--- src/rtl/ldpc_enc_source.sv ---
// Frame builder ahead of the LDPC encoder: wraps a payload stream into sop/eop/eof
// framed beats with a latched tag and appends one zero filler word per parity slot.
module ldpc_enc_source #(
  parameter int pDAT_W    = 8,
  parameter int pTAG_W    = 4,
  parameter int pDATA_NUM = 24,
  parameter int pPAR_NUM  = 24
) (
  input  logic              iclk,
  input  logic              ireset,
  input  logic              iclkena,
  input  logic              ival,
  input  logic [pTAG_W-1:0] itag,
  input  logic [pDAT_W-1:0] idat,
  output logic              ordy,
  input  logic              iencrdy,
  output logic              osop,
  output logic              oeop,
  output logic              oeof,
  output logic              oval,
  output logic [pTAG_W-1:0] otag,
  output logic [pDAT_W-1:0] odat
);

  localparam int CNT_MAX = (pDATA_NUM > pPAR_NUM) ? pDATA_NUM : pPAR_NUM;
  localparam int CNT_W   = (CNT_MAX > 1) ? $clog2(CNT_MAX) : 1;
  localparam logic [CNT_W-1:0] DATA_LAST = CNT_W'(pDATA_NUM - 1);
  localparam logic [CNT_W-1:0] PAR_LAST  = CNT_W'(pPAR_NUM - 1);

  typedef enum logic [1:0] {IDLE, DATA, PAR} state_t;

  state_t             state_q, state_d;
  logic [CNT_W-1:0]   cnt_q, cnt_d;
  logic               oval_q, oval_d;
  logic               osop_q, osop_d;
  logic               oeop_q, oeop_d;
  logic               oeof_q, oeof_d;
  logic [pTAG_W-1:0]  otag_q, otag_d;
  logic [pDAT_W-1:0]  odat_q, odat_d;

  logic ld;
  logic xfer;
  logic last_data;
  logic last_par;

  // The output register accepts a new beat when it is empty or being consumed.
  assign ld        = iclkena & (~oval_q | iencrdy);
  assign ordy      = ld & ((state_q == IDLE) | (state_q == DATA));
  assign xfer      = ival & ordy;
  assign last_data = (cnt_q == DATA_LAST);
  assign last_par  = (cnt_q == PAR_LAST);

  always_comb begin
    state_d = state_q;
    cnt_d   = cnt_q;
    oval_d  = oval_q;
    osop_d  = osop_q;
    oeop_d  = oeop_q;
    oeof_d  = oeof_q;
    otag_d  = otag_q;
    odat_d  = odat_q;
    if (ld) begin
      // Default for a load slot with nothing to send is a bubble; flags drop with it.
      oval_d = 1'b0;
      osop_d = 1'b0;
      oeop_d = 1'b0;
      oeof_d = 1'b0;
      unique case (state_q)
        IDLE: begin
          if (xfer) begin
            oval_d  = 1'b1;
            osop_d  = 1'b1;
            odat_d  = idat;
            otag_d  = itag;
            cnt_d   = CNT_W'(1);
            state_d = DATA;
          end
        end
        DATA: begin
          if (xfer) begin
            oval_d = 1'b1;
            odat_d = idat;
            oeop_d = last_data;
            if (last_data) begin
              cnt_d   = '0;
              state_d = PAR;
            end else begin
              cnt_d = cnt_q + CNT_W'(1);
            end
          end
        end
        PAR: begin
          oval_d = 1'b1;
          odat_d = '0;
          oeof_d = last_par;
          if (last_par) begin
            cnt_d   = '0;
            state_d = IDLE;
          end else begin
            cnt_d = cnt_q + CNT_W'(1);
          end
        end
        default: begin
          cnt_d   = '0;
          state_d = IDLE;
        end
      endcase
    end
  end

  always_ff @(posedge iclk) begin
    if (ireset) begin
      state_q <= IDLE;
      cnt_q   <= '0;
      oval_q  <= 1'b0;
      osop_q  <= 1'b0;
      oeop_q  <= 1'b0;
      oeof_q  <= 1'b0;
      otag_q  <= '0;
      odat_q  <= '0;
    end else begin
      state_q <= state_d;
      cnt_q   <= cnt_d;
      oval_q  <= oval_d;
      osop_q  <= osop_d;
      oeop_q  <= oeop_d;
      oeof_q  <= oeof_d;
      otag_q  <= otag_d;
      odat_q  <= odat_d;
    end
  end

  assign oval = oval_q;
  assign osop = osop_q;
  assign oeop = oeop_q;
  assign oeof = oeof_q;
  assign otag = otag_q;
  assign odat = odat_q;

endmodule

--- config.mk ---
export PLATFORM = asap7
export DESIGN_NAME = ldpc_enc_source
export DESIGN_NICKNAME = d
export VERILOG_FILES = /design/src/rtl/ldpc_enc_source.sv
export SDC_FILE = /design/constraint.sdc
export NUM_CORES = 1
export LEC_CHECK = 0
export ABC_AREA = 1
export BUFFER_PORTS_ARGS = -buffer_cell BUFx2_ASAP7_75t_R
export CELL_PAD_IN_SITES_DETAIL_PLACEMENT = 1
export CELL_PAD_IN_SITES_GLOBAL_PLACEMENT = 1
export CORE_MARGIN = 1
export CORE_UTILIZATION = 35
export CORNER = WC
export DETAILED_ROUTE_END_ITERATION = 10
export HOLD_SLACK_MARGIN = 10.0
export PLACE_DENSITY = 0.73
export RECOVER_POWER = 100
export SYNTH_ARGS = -nofsm -noshare
export SYNTH_HDL_FRONTEND = slang
export SYNTH_SLANG_ARGS = --single-unit
--- constraint.sdc ---
# times in ps, capacitances in fF
create_clock -name iclk -period 590 [get_ports iclk]
set_clock_uncertainty 5 [all_clocks]
set_input_delay 118 -clock iclk [delete_from_list [all_inputs] [get_ports iclk]]
set_output_delay 118 -clock iclk [all_outputs]
set_load 2 [all_outputs]
**After elaboration in Yosys (flattened, before gate mapping)**

Cells that the tools add are included.

- Output and inout bits: 17
- Bits of input ports: 17
- Bits in registers: 23
- Logic and storage cells: 47

- Mux-type cells: 17
- Bitwise logic cells: 6
- Reductions and logical operators: 7
- $add $sub $neg: 1
- Equal/unequal tests: 8

Operator list:

| kind | count |
|---|---|
| case mux 8 bit (2 select lines) | 1 |
| 2-to-1 mux 5 bit | 3 |
| case mux 5 bit (3 select lines) | 1 |
| AND reduction 3 bit | 3 |
| 2-to-1 mux 2 bit | 4 |
| 2-to-1 mux 8 bit | 1 |
| != test 2 bit, second input constant | 4 |
| case mux 2 bit (3 select lines) | 1 |
| adder 5 x 1 -> 5 bit, second input constant | 1 |
| equality test 5 bit, second input constant | 1 |
| 2-to-1 mux 1 bit | 5 |
| AND reduction 5 bit | 1 |
| bitwise AND 1 bit | 3 |
| equality test 2 x 1 -> 1 bit, second input constant | 1 |
| equality test 2 bit, second input constant | 1 |
| zero test 2 bit | 1 |
| != test 2 x 1 -> 1 bit, second input constant | 1 |
| OR 1 bit | 2 |
| case mux 1 bit (2 select lines) | 1 |
| nonzero test 2 bit | 1 |
| OR reduction 2 bit | 1 |
| NOT 1 bit | 1 |

**Logic depth before layout (Yosys ltp)**

Gate-level depths: netlist of run 1.

- Word-level depth: 7
- Gate-level depth with buffers: 6
- Mapped depth without buffers: 6

**Worst setup path before layout of run 1**

OpenSTA, ideal clock, no wires.

- Path type: input to register
- Start: in iencrdy
- End: reg odat_q[0], in the netlist odat[0]
- Data arrival time: 340.4 ps
- Library setup time: 30.0 ps
- Slack: 214.6 ps
- Path buffers: 1
- Required time: 555.0 ps
- Stages on the path: 6
- Cells stage by stage: OAI21x1 > INVx4 > NAND2x2 > BUFx12f > OAI21x1 > AOI21x1

- Cells in the longest elaborated chain, start to end: 6

Ends and longest elaborated chain:

| what | line | text |
|---|---|---|
| start: declaration | 16 | `input logic iencrdy,` |
| OR 1 bit (*) | 47 | `assign ld = iclkena & (~oval_q \| iencrdy);` |
| bitwise AND 1 bit (*) | 47 |  |
| bitwise AND 1 bit | 48 | `assign ordy = ld & ((state_q == IDLE) \| (state_q == DATA));` |
| bitwise AND 1 bit | 49 | `assign xfer = ival & ordy;` |
| != test 2 x 1 -> 1 bit (no source line) | -- |  |
| AND reduction 3 bit (no source line) (*) | -- |  |
| end signal: assignment | 129 | `odat_q <= odat_d;` |
| end: declaration | 39 | `logic [pDAT_W-1:0] odat_q, odat_d;` |

Every way passes the cells marked *; elsewhere a longest branch is shown, timed or not.
A chain may end at the register's enable or synchronous reset.

**Worst setup path in the final report of run 1**

- Start: reg oval_q, in the netlist oval
- End: reg cnt_q[2]

- Cells in the longest elaborated chain, start to end: 7
- Elaborated cells on any way between the ends: 8
- Classes of those cells: eq/ne: 2; bitwise: 5; reduce/logical: 1

Ends and longest elaborated chain:

| what | line | text |
|---|---|---|
| start: declaration | 34 | `logic oval_q, oval_d;` |
| start signal: assignment | 124 | `oval_q <= oval_d;` |
| NOT 1 bit (*) | 47 |  |
| OR 1 bit (*) | 47 |  |
| bitwise AND 1 bit (*) | 47 |  |
| bitwise AND 1 bit | 48 |  |
| bitwise AND 1 bit | 49 |  |
| != test 2 bit (no source line) | -- |  |
| AND reduction 3 bit (no source line) (*) | -- |  |
| end signal: assignment | 123 | `cnt_q <= cnt_d;` |
| end: declaration | 33 | `logic [CNT_W-1:0] cnt_q, cnt_d;` |

Marked as above.

==> metrics.md, run 1 <==
| Metric | Value |
|---|---|
| First-pass GRT wire length | roughly 600 um |
| Area contributors post-synth | DFFHQNx1 (35%), AOI21x1 (12%), OAI21x1 (12%), INVx1 (6.9%), NAND2x1 (6.9%) |
| H-tree levels | 1 |
| Post-Syn Area | 18.95 um^2 |
| Dominant synthesized flop cell | DFFHQNx1 |
| VDD IR-drop max | between 0.7 and 0.8 mV |
| Top-count cell post-synth | INVx1 |
| P per Cell Area | between 3000 and 4000 nW/um^2 |
| Crit share post-route | between 80 and 90% |
| Pre-antenna DRT Iters | 2 |
| CTS Sinks | 23 |
| Die X | just over 9 um |
| RSZ-0062 raised after global routing | false |
| Register area | 6.707 um^2 |
| Commonest cells post-synth | INVx1 (30), DFFHQNx1 (23), AOI21x1 (19), OAI21x1 (19), NAND2x1 (15) |
| Input/output buffers | 33 |
| Overflow after GRT | 0 |
| Endpoints failing setup | 0 |
| Status | finished, violations left |
| Fillers | between 300 and 400 |
| Syn_area_per_cell | between 0.1 and 0.15 um^2 |
| Worst slew margin | -3.374% |
| Max Slew Vio Count | 18 |
| Gate count after technology mapping | 150 |
| Final Net Count | 199 |
| DR vias/cell | between 5 and 6 |
| Synth cell types | 22 |
| Crit end category | flip-flop |
| Post-cts sizing count | 0 |
| Total Wirelength | approximately 360 um |
| Data arrival, critical path | 540 ps |
| Req. time, crit path | about 640 ps |
| Worst Setup Start Kind | flip-flop |
| Tmin final | just under 500 ps |
| DP Wirelength | around 300 um |
| Pin count of the biggest net entering global routing | 19 |
| Multi-input gate area | ~10 um^2 |
| Die height | 9.358 um |
| Ant diodes | 0 |
| Worst skew pair latency | between 70 and 80 ps |
| Max-Cap Viols | 0 |
| GPL Wtd Cong | 0.5230 |
| Initial Utilization | 37.04% |
| Initial DRC Count | 11 |
| Synth async-reset ratio | 0% |
| Area grow syn2layout | 18.54% |
| M3 wire len | around 180 um |
| Root Buffer | BUFx2 |
| Synth top area share | between 30% and 40% |
| Post-synthesis register bit count | 23 |
| Leak Pwr | 0.2491 uW |
| Post-synth top area cell | DFFHQNx1 |
| GRT Total Usage | 5.431% |
| Max Freq | around 2000 MHz |
| M2 WL | between 100 and 150 um |
| Hold path depth | 3 |
| DRT antenna net count | 0 |
| M4 WL | 21 um |
| TritonCTS buffer count | 3 |
| DRC violations left | 0 |
| Core area | 51.18 um^2 |
| Setup_tns | 0 ps |
| Net Count, Synth | 167 |
| Worst setup path category | flip-flop to flip-flop |
| DR vias | approximately 1300 |
| WL per Instance | approximately 1.5 um |
| Final hold slack | roughly 60 ps |
| Vias in the first global route | 1363 |
| Final hold vios | 0 |
| Hold_buf cts | 0 |
| Failing checks | max-slew violations |
| R2R depth | 6 |
| Worst-margin pin slew | 330.8 ps |
| Clock transition at the registers of the reported paths | 59 ps |
| Worst hold path class | input port to flip-flop |
| # rows | 26 |
| Register area share after synthesis | roughly 35% |
| Die footprint | a little under 90 um^2 |
| Layout cell share with drive strength beyond 1 | between 30% and 40% |
| Maximum clock insertion buffer count | 2 |
| Setup Buffers After CTS | 0 |
| Max FO, Critical Path | 18 |
| I/O pins | 34 |
| Synth warn | 1 |
| TritonCTS clock tree | done |
cell usage in the layout (no fill, tap or decap), drive strengths merged:
cell type | Yosys | final
AOI211 | 1 | 1
NAND2 | 16 | 16
NAND3 | 3 | 3
BUF | 6 | 37
XNOR2 | 2 | 2
AOI21 | 19 | 19
OA21 | 5 | 5
AND2 | 6 | 6
NOR3 | 4 | 4
INV | 32 | 32
OAI21 | 19 | 19
AO21 | 1 | 1
NOR2 | 12 | 12
AO31 | 1 | 1
DFFHQN | 23 | 23
cells by family after synthesis:
group | synth area share (%)
DFF | 35.38
xor gates and xnor gates | 1.692
and+or+nand+nor | 22.85
buffers and inverters | 11.38
AOI/OAI and AO/OA | 28.69
stage by stage:
step | setup WS [ps] | total power, uW | instances | utilization, % | instance area [um^2]
floorplan | 214.6 | 51.71 | 150 | - | 18.95
global route | 77.91 | 72.34 | 233 | 43.90 | 22.47
finish | 97.77 | 69.95 | 233 | 43.90 | 22.47
detailed placement | 130.7 | 55.43 | 229 | 43.45 | 22.23
CTS | 110.6 | 70.57 | 233 | 44.02 | 22.53
global placement | 141.2 | 55.00 | 229 | 43.45 | 22.23
worst paths after layout:
path / end / from / slack, ps
worst min register to register: odat[6] / odat[6] / 89
worst max register to register: cnt_q[2] / oval / 98
worst max-delay path: cnt_q[2] / oval / 98
worst min-delay path: otag[3] / itag[3] / 60
worst max-delay path: stages, from the launching register on:
cell	delay (ps)
DFFHQNx1	98
OAI21x1	76
INVx4	27
NAND2x1	150
INVx6	49
OA21x2	45
NOR2x2	16
area by class of cell:
type / instances / area share (%)
clock buffers: 4 / 1.298
well taps: 52 / 6.749
repair buffers: 33 / 10.71
flip-flops and latches: 23 / 29.85
multi-input cells: 89 / 44.65
inverters: 32 / 6.749
layer usage:
layer	track usage (%)	vias up	part of all wire [%]
M1	-	528	-
M2	10.23	673	37
M3	11.77	43	50
M4	1.922	23	5.8
M5	2.349	0	6.1
M6	0	0	0
M7	0	-	0
flip-flops by register name, indices dropped and copies added (netlist names):
register	flops
cnt_q	5
odat	8
oval	1
otag	4
state_q	2
osop	1
oeof	1
oeop	1
power by group:
part           switching [uW]  internal (uW)  total (uW)  leakage, uW
Sequential              0.767           38.1        39.0       0.0607
Combinational            8.81           5.69        14.7        0.185
Clock                    10.9           5.39        16.3      0.00377
Power figures use the tool's default switching activity.
==> run 2: changes to the inputs <==
ABC_AREA = 0   (was 1)
PLACE_DENSITY = 0.74   (was 0.73)
clock period = 460 ps   (was 590 ps; I/O delays follow)
==> run 2 against run 1 <==
Non-clock buffer count grew 1; hold slack lost 23 ps; sequential power grew 31%; the flow now finishes without violations; global-route usage shrank 0.33 points; via count shrank 10%; routed wire length shrank 14%; final cell count shrank 15%; combinational power grew 8%; utilization shrank 2.8 points; sequential share of layout area grew 5.4 points; die area shrank 9.7%.
==> metrics.md, run 2 <==
| Metric | Value |
|---|---|
| Total Wirelength | about 310 um |
| WP depth | 3 |
| Synth async-reset ratio | 0% |
| Die height | between 8 and 9 um |
| Setup Buffers After CTS | 0 |
| Fillers | ~300 |
| Pint | between 60 and 70 uW |
| Top-count cell post-synth | DFFHQNx1 |
| Hold path depth | 2 |
| Layout cell share with drive strength beyond 1 | around two fifths |
| Tmin final | 410.2 ps |
| VDD IR-drop max | around 0.99 mV |
| Data arrival, critical path | 313 ps |
| Commonest non-fill, non-tap cell in the layout | BUFx2 |
| # placed instances | 195 |
| R2R depth | 4 |
| Clock power frac | 23.3% |
| Post-synth top area cell | DFFHQNx1 |
| Area contributors post-synth | DFFHQNx1 (40%), BUFx3 (5.8%), INVx1 (5.8%), AO32x1 (5.6%), OA21x2 (4.9%) |
| Sw frac | between 20% and 30% |
| Largest family of logic cells by synthesized area | compound AO/OA/AOI/OAI gates |
| GPL Wtd Cong | slightly below 0.5 |
| Post-synthesis simple-gate area fraction | between 10% and 20% |
| Final Net Count | between 150 and 200 |
| Register area share after synthesis | 40.35% |
| First-pass GRT wire length | just over 500 um |
| Input/output buffers | 33 |
| Worst Hold Launch | idat[4] |
| # rows | 25 |
| GRT Total Usage | roughly 5.1% |
| Core area | 46.29 um^2 |
| Family with the most delay on the worst path | flip-flops |
| Worst Setup SP | oval |
| Post-Syn Area | about 17 um^2 |
| Ant diodes | 0 |
| Crit-path cells | OA21x2 -> AND2x2 -> BUFx2 |
| Post-synthesis register bit count | 23 |
| Dominant synthesized flop cell | DFFHQNx1 |
| Overflow after GRT | 0 |
| WP buf/inv | 1 |
| Synth top area share | roughly two fifths |
| RSZ-0062 raised after global routing | false |
| Worst setup path category | flip-flop to primary output |
| I/O pins | 34 |
| Commonest cells after routing, fill and taps aside | BUFx2 (38), INVx1 (23), DFFHQNx1 (23) |
| Maximum clock insertion buffer count | 2 |
| Largest register FFs | 8 |
| WL per Instance | 1.553 um |
| Die X | about 8.9 um |
| Endpoints failing setup | 0 |
| Root Buffer | BUFx2 |
| Status | complete, no violations |
| XOR/XNOR share of the synthesized area | between 1.5 and 2% |
| Worst-margin pin slew | 111.5 ps |
| Pin count of the biggest net entering global routing | 17 |
| Worst skew pair latency | 71 ps |
| Synth warn | 1 |
| Die footprint | around 79 um^2 |
| DRC violations left | 0 |
| Area grow syn2layout | 14.48% |
| CTS Sinks | 23 |
| Pre-antenna DRT Iters | 3 |
| Compound-Gate Fraction of Synth Area | a little over a quarter |
| Post-cts sizing count | 0 |
| Commonest cells post-synth | DFFHQNx1 (23), INVx1 (22), BUFx3 (11) |
| R2R Path Start | state_q[1] |
| P per Cell Area | approximately 4600 nW/um^2 |
| DRT antenna net count | 0 |
| DR vias | roughly 1100 |
| Synth cell types | 24 |
| Max Freq | 2438 MHz |
| Flop2flop setup slack | 77 ps |
| Initial Utilization | around 36% |
| TritonCTS buffer count | 3 |
| Req. time, crit path | ~360 ps |
| Vias in the first global route | ~1200 |
| DP Wirelength | between 200 and 300 um |
| Worst slew margin | about two thirds |
| Max FO, Critical Path | 8 |
| Leak Pwr | roughly 0.22 uW |
| H-tree levels | 1 |
| Slowest stage cell on the critical path | DFFHQNx1 |
| CP max stage delay | about 110 ps |
| Sw power | approximately 23 uW |
| Final Non-Filler Cells | 199 |
| Final hold vios | 0 |
| Max-Cap Viols | 0 |
| Hold_buf cts | 0 |
| Worst hold path class | input port to flip-flop |
| Syn_area_per_cell | roughly 0.13 um^2 |
| Adder-cell share of the synthesized area | 0% |
| Gate count after technology mapping | around 130 |
| Gate power share | 18.2% |
| Crit share post-route | between 80% and 90% |
| Worst Setup Start Kind | flip-flop |
| TritonCTS clock tree | done |
| Clock transition at the registers of the reported paths | about 58 ps |
| Setup_tns | 0 ps |
| Sequential share of power | roughly 59% |
| Net Count, Synth | between 100 and 150 |
| Crit end category | primary output |
| DR vias/cell | 5.714 |
| Max Slew Vio Count | 0 |
| Initial DRC Count | 53 |
[run 2: changes by cell type in the layout (fill, tap and decap cells not counted), sizes merged, moves of 6 or more]
| cell | delta |
|---|---|
| AO32 | +8 |
| AOI21 | -13 |
| INV | -9 |
| NAND2 | -8 |
| NOR2 | -9 |
| OA211 | +6 |
| OAI21 | -16 |
[run 2: logic make-up after synthesis]
kind of cell              after synthesis
DFF                                    23
AOI/OAI and AO/OA                      39
and+or+nand+nor                        24
xor gates and xnor gates                2
buffers and inverters                  40
[run 2: path summary, 6_finish.rpt]
check,end
worst min-delay path,odat[4]
worst max-delay path,ordy
worst min register to register,odat[1]
worst max register to register,otag[0]
[run 2: area by class of cell]
type                    count  area [um^2]  area share (%)
multi-input cells          65        7.086           37.24
flip-flops and latches     23        6.707           35.25
well taps                  50        1.458           7.663
inverters                  23        1.006           5.287
clock buffers               4       0.2916           1.533
repair buffers             34        2.479           13.03
[run 2: per-layer routing]
| metal | global-route usage (%) | routed length (um) |
|---|---|---|
| M7 | 0 | 0 |
| M6 | 0 | 0 |
| M5 | 3.212 | 28 |
| M4 | 1.797 | 22 |
| M3 | 10.08 | 147 |
| M2 | 9.882 | 110 |
[run 2: power by group through the flow]
stage / combinational (uW) / clock (uW) / sequential [uW]
final: 15.9 / 20.3 / 51.0
after global routing: 16.7 / 22.1 / 51.3
after CTS: 16.1 / 20.9 / 51.1
after detailed placement: 16.1 / 0 / 53.0
after global placement: 15.7 / 0 / 53.0
after floorplan: 14.4 / 0 / 52.5
[run 2: stage by stage]
step	instance area [um^2]	setup slack [ps]	power [uW]	hold WS (ps)	utilization (%)
global route	19.03	35.13	90.06	31.83	41.10
floorplan	16.62	123.2	66.99	94.29	-
CTS	19.09	45.74	88.07	35.73	41.23
global placement	18.79	100.5	68.75	94.53	40.60
finish	19.03	49.79	87.25	36.54	41.10
detailed placement	18.79	92.16	69.08	95.78	40.60
==> run 3: changes to the inputs <==
CORE_UTILIZATION = 41   (was 35)
PLACE_DENSITY = 0.84   (was 0.74)
SLEW_MARGIN = 20   (was not set)
==> run 3 against run 2 <==
First-iteration DRC count decreased by 83%; fmax about the same; power increased by 7.1%; utilization increased by 7.4 points; sequential cell count unchanged; final cell count decreased by 2.0%; die area decreased by 11%; critical path type unchanged.
==> metrics.md, run 3 (synthesis gave the netlist of run 2 again) <==
| Metric | Value |
|---|---|
| Status | complete, no violations |
| First-pass GRT wire length | around 510 um |
| Maximum clock insertion buffer count | 2 |
| DP Worst Slack | roughly 92 ps |
| Hold path depth | 2 |
| Clock transition at the registers of the reported paths | 62 ps |
| Area after DPL | between 15 and 20 um^2 |
| Core area | ~39 um^2 |
| Max Freq | about 2400 MHz |
| Tmin final | between 400 and 500 ps |
| Endpoints failing setup | 0 |
| Layout cell share with drive strength beyond 1 | 38.93% |
| Root Buffer | BUFx2 |
| RSZ-0062 raised after global routing | false |
| Worst slew margin | 63.68% |
| P per Cell Area | around 4900 nW/um^2 |
| Overflow after GRT | 0 |
| Data arrival, critical path | 313 ps |
| Post-cts sizing count | 0 |
| Crit share post-route | 89.23% |
| WP depth | 3 |
| Family with the most delay on the worst path | flip-flops |
| Die X | approximately 8.4 um |
| WP buf/inv | 1 |
| Max FO, Critical Path | 8 |
| Req. time, crit path | 363 ps |
| Hold_buf cts | 0 |
| Final hold slack | 34.10 ps |
| Vias in the first global route | roughly 1200 |
| DRC violations left | 0 |
| Pre-antenna DRT Iters | 3 |
| GRT Total Usage | under 10% |
| DR vias/cell | ~5.9 |
| H-tree levels | 1 |
| Area grow syn2layout | 14.56% |
| Worst Setup Start Kind | flip-flop |
| Worst skew pair latency | 72 ps |
| Max Slew Vio Count | 0 |
| Setup_tns | 0 ps |
| Commonest cells after routing, fill and taps aside | BUFx2 (37), INVx1 (23), DFFHQNx1 (23) |
| Crit-path cells | OA21x2 -> AND2x2 -> BUFx2 |
| Final Net Count | 167 |
| Die height | approximately 8.4 um |
| Leak Pwr | roughly 0.22 uW |
| Crit end category | primary output |
| TritonCTS clock tree | done |
| DP Wirelength | around 250 um |
| Setup Buffers After CTS | 0 |
| Worst-margin pin slew | 116.2 ps |
| Total Wirelength | roughly 300 um |
| GPL Wtd Cong | around 0.49 |
| TritonCTS buffer count | 3 |
| Ant diodes | 0 |
| Die footprint | between 70 and 80 um^2 |
| CTS Sinks | 23 |
| Max-Cap Viols | 0 |
| Largest register FFs | 8 |
| R2R depth | 4 |
| # rows | 23 |
| Worst setup path category | flip-flop to primary output |
| Post-layout instance area | around 19 um^2 |
| Pin count of the biggest net entering global routing | 17 |
| Final Non-Filler Cells | between 150 and 200 |
| Slowest stage cell on the critical path | DFFHQNx1 |
| Initial Utilization | ~42% |
| Worst hold path class | input port to flip-flop |
| Input/output buffers | 33 |
| I/O pins | 34 |
| Final hold vios | 0 |
| WL per Instance | approximately 1.6 um |
| VDD IR-drop max | around 1.4 mV |
| DR vias | approximately 1200 |
| # placed instances | 191 |
| CP max stage delay | around 110 ps |
| DRT antenna net count | 0 |
| Initial DRC Count | 9 |
| Commonest non-fill, non-tap cell in the layout | BUFx2 |
| Worst setup margin | ~50 ps |
[run 3: power breakdown]
part           switching, uW  total (uW)  internal [uW]  leakage [uW]
clock                   14.1        26.5           12.4       0.00707
sequential              1.71        51.0           49.3        0.0608
combinational           7.80        15.8           7.89         0.152
[run 3: final cells by class]
class / instances / area (um^2)
well taps: 46 / 1.341
clock buffers: 4 / 0.4228
repair buffers: 34 / 2.479
inverters: 23 / 1.006
multi-input cells: 65 / 7.086
fillers: 282 / 20.19
flip-flops and latches: 23 / 6.707
[run 3: through the flow]
stage | utilization (%) | total power (uW)
finish | 48.53 | 93.40
global route | 48.53 | 96.30
CTS | 48.68 | 94.02
detailed placement | 47.60 | 69.03
global placement | 47.60 | 68.64
floorplan | - | 66.99
[run 3: final timing paths]
check	startpoint	to	slack, ps
setup reg to reg	state_q[1]	otag[1]	70
hold / removal	idat[0]	odat[0]	34
hold reg to reg	odat[2]	odat[2]	94
setup / recovery	oval	ordy	50
[run 3: metal layers]
metal  GRT usage (%)  vias up  part of all wire, %  wire [um]
M2             11.27      608                   35        106
M5             2.795        0                  5.6         17
M3             12.19       52                   52        159
M6                 0        0                    0          0
M1                 -      465                    -          -
M7                 0        -                    0          0
M4             1.754       25                  6.6         20
[run 3: worst register-to-register path: stages (launching register included)]
cell and delay [ps]:
DFFHQNx1 128, INVx1 60, OR4x1 108, NAND2x1 31, OA211x2 43
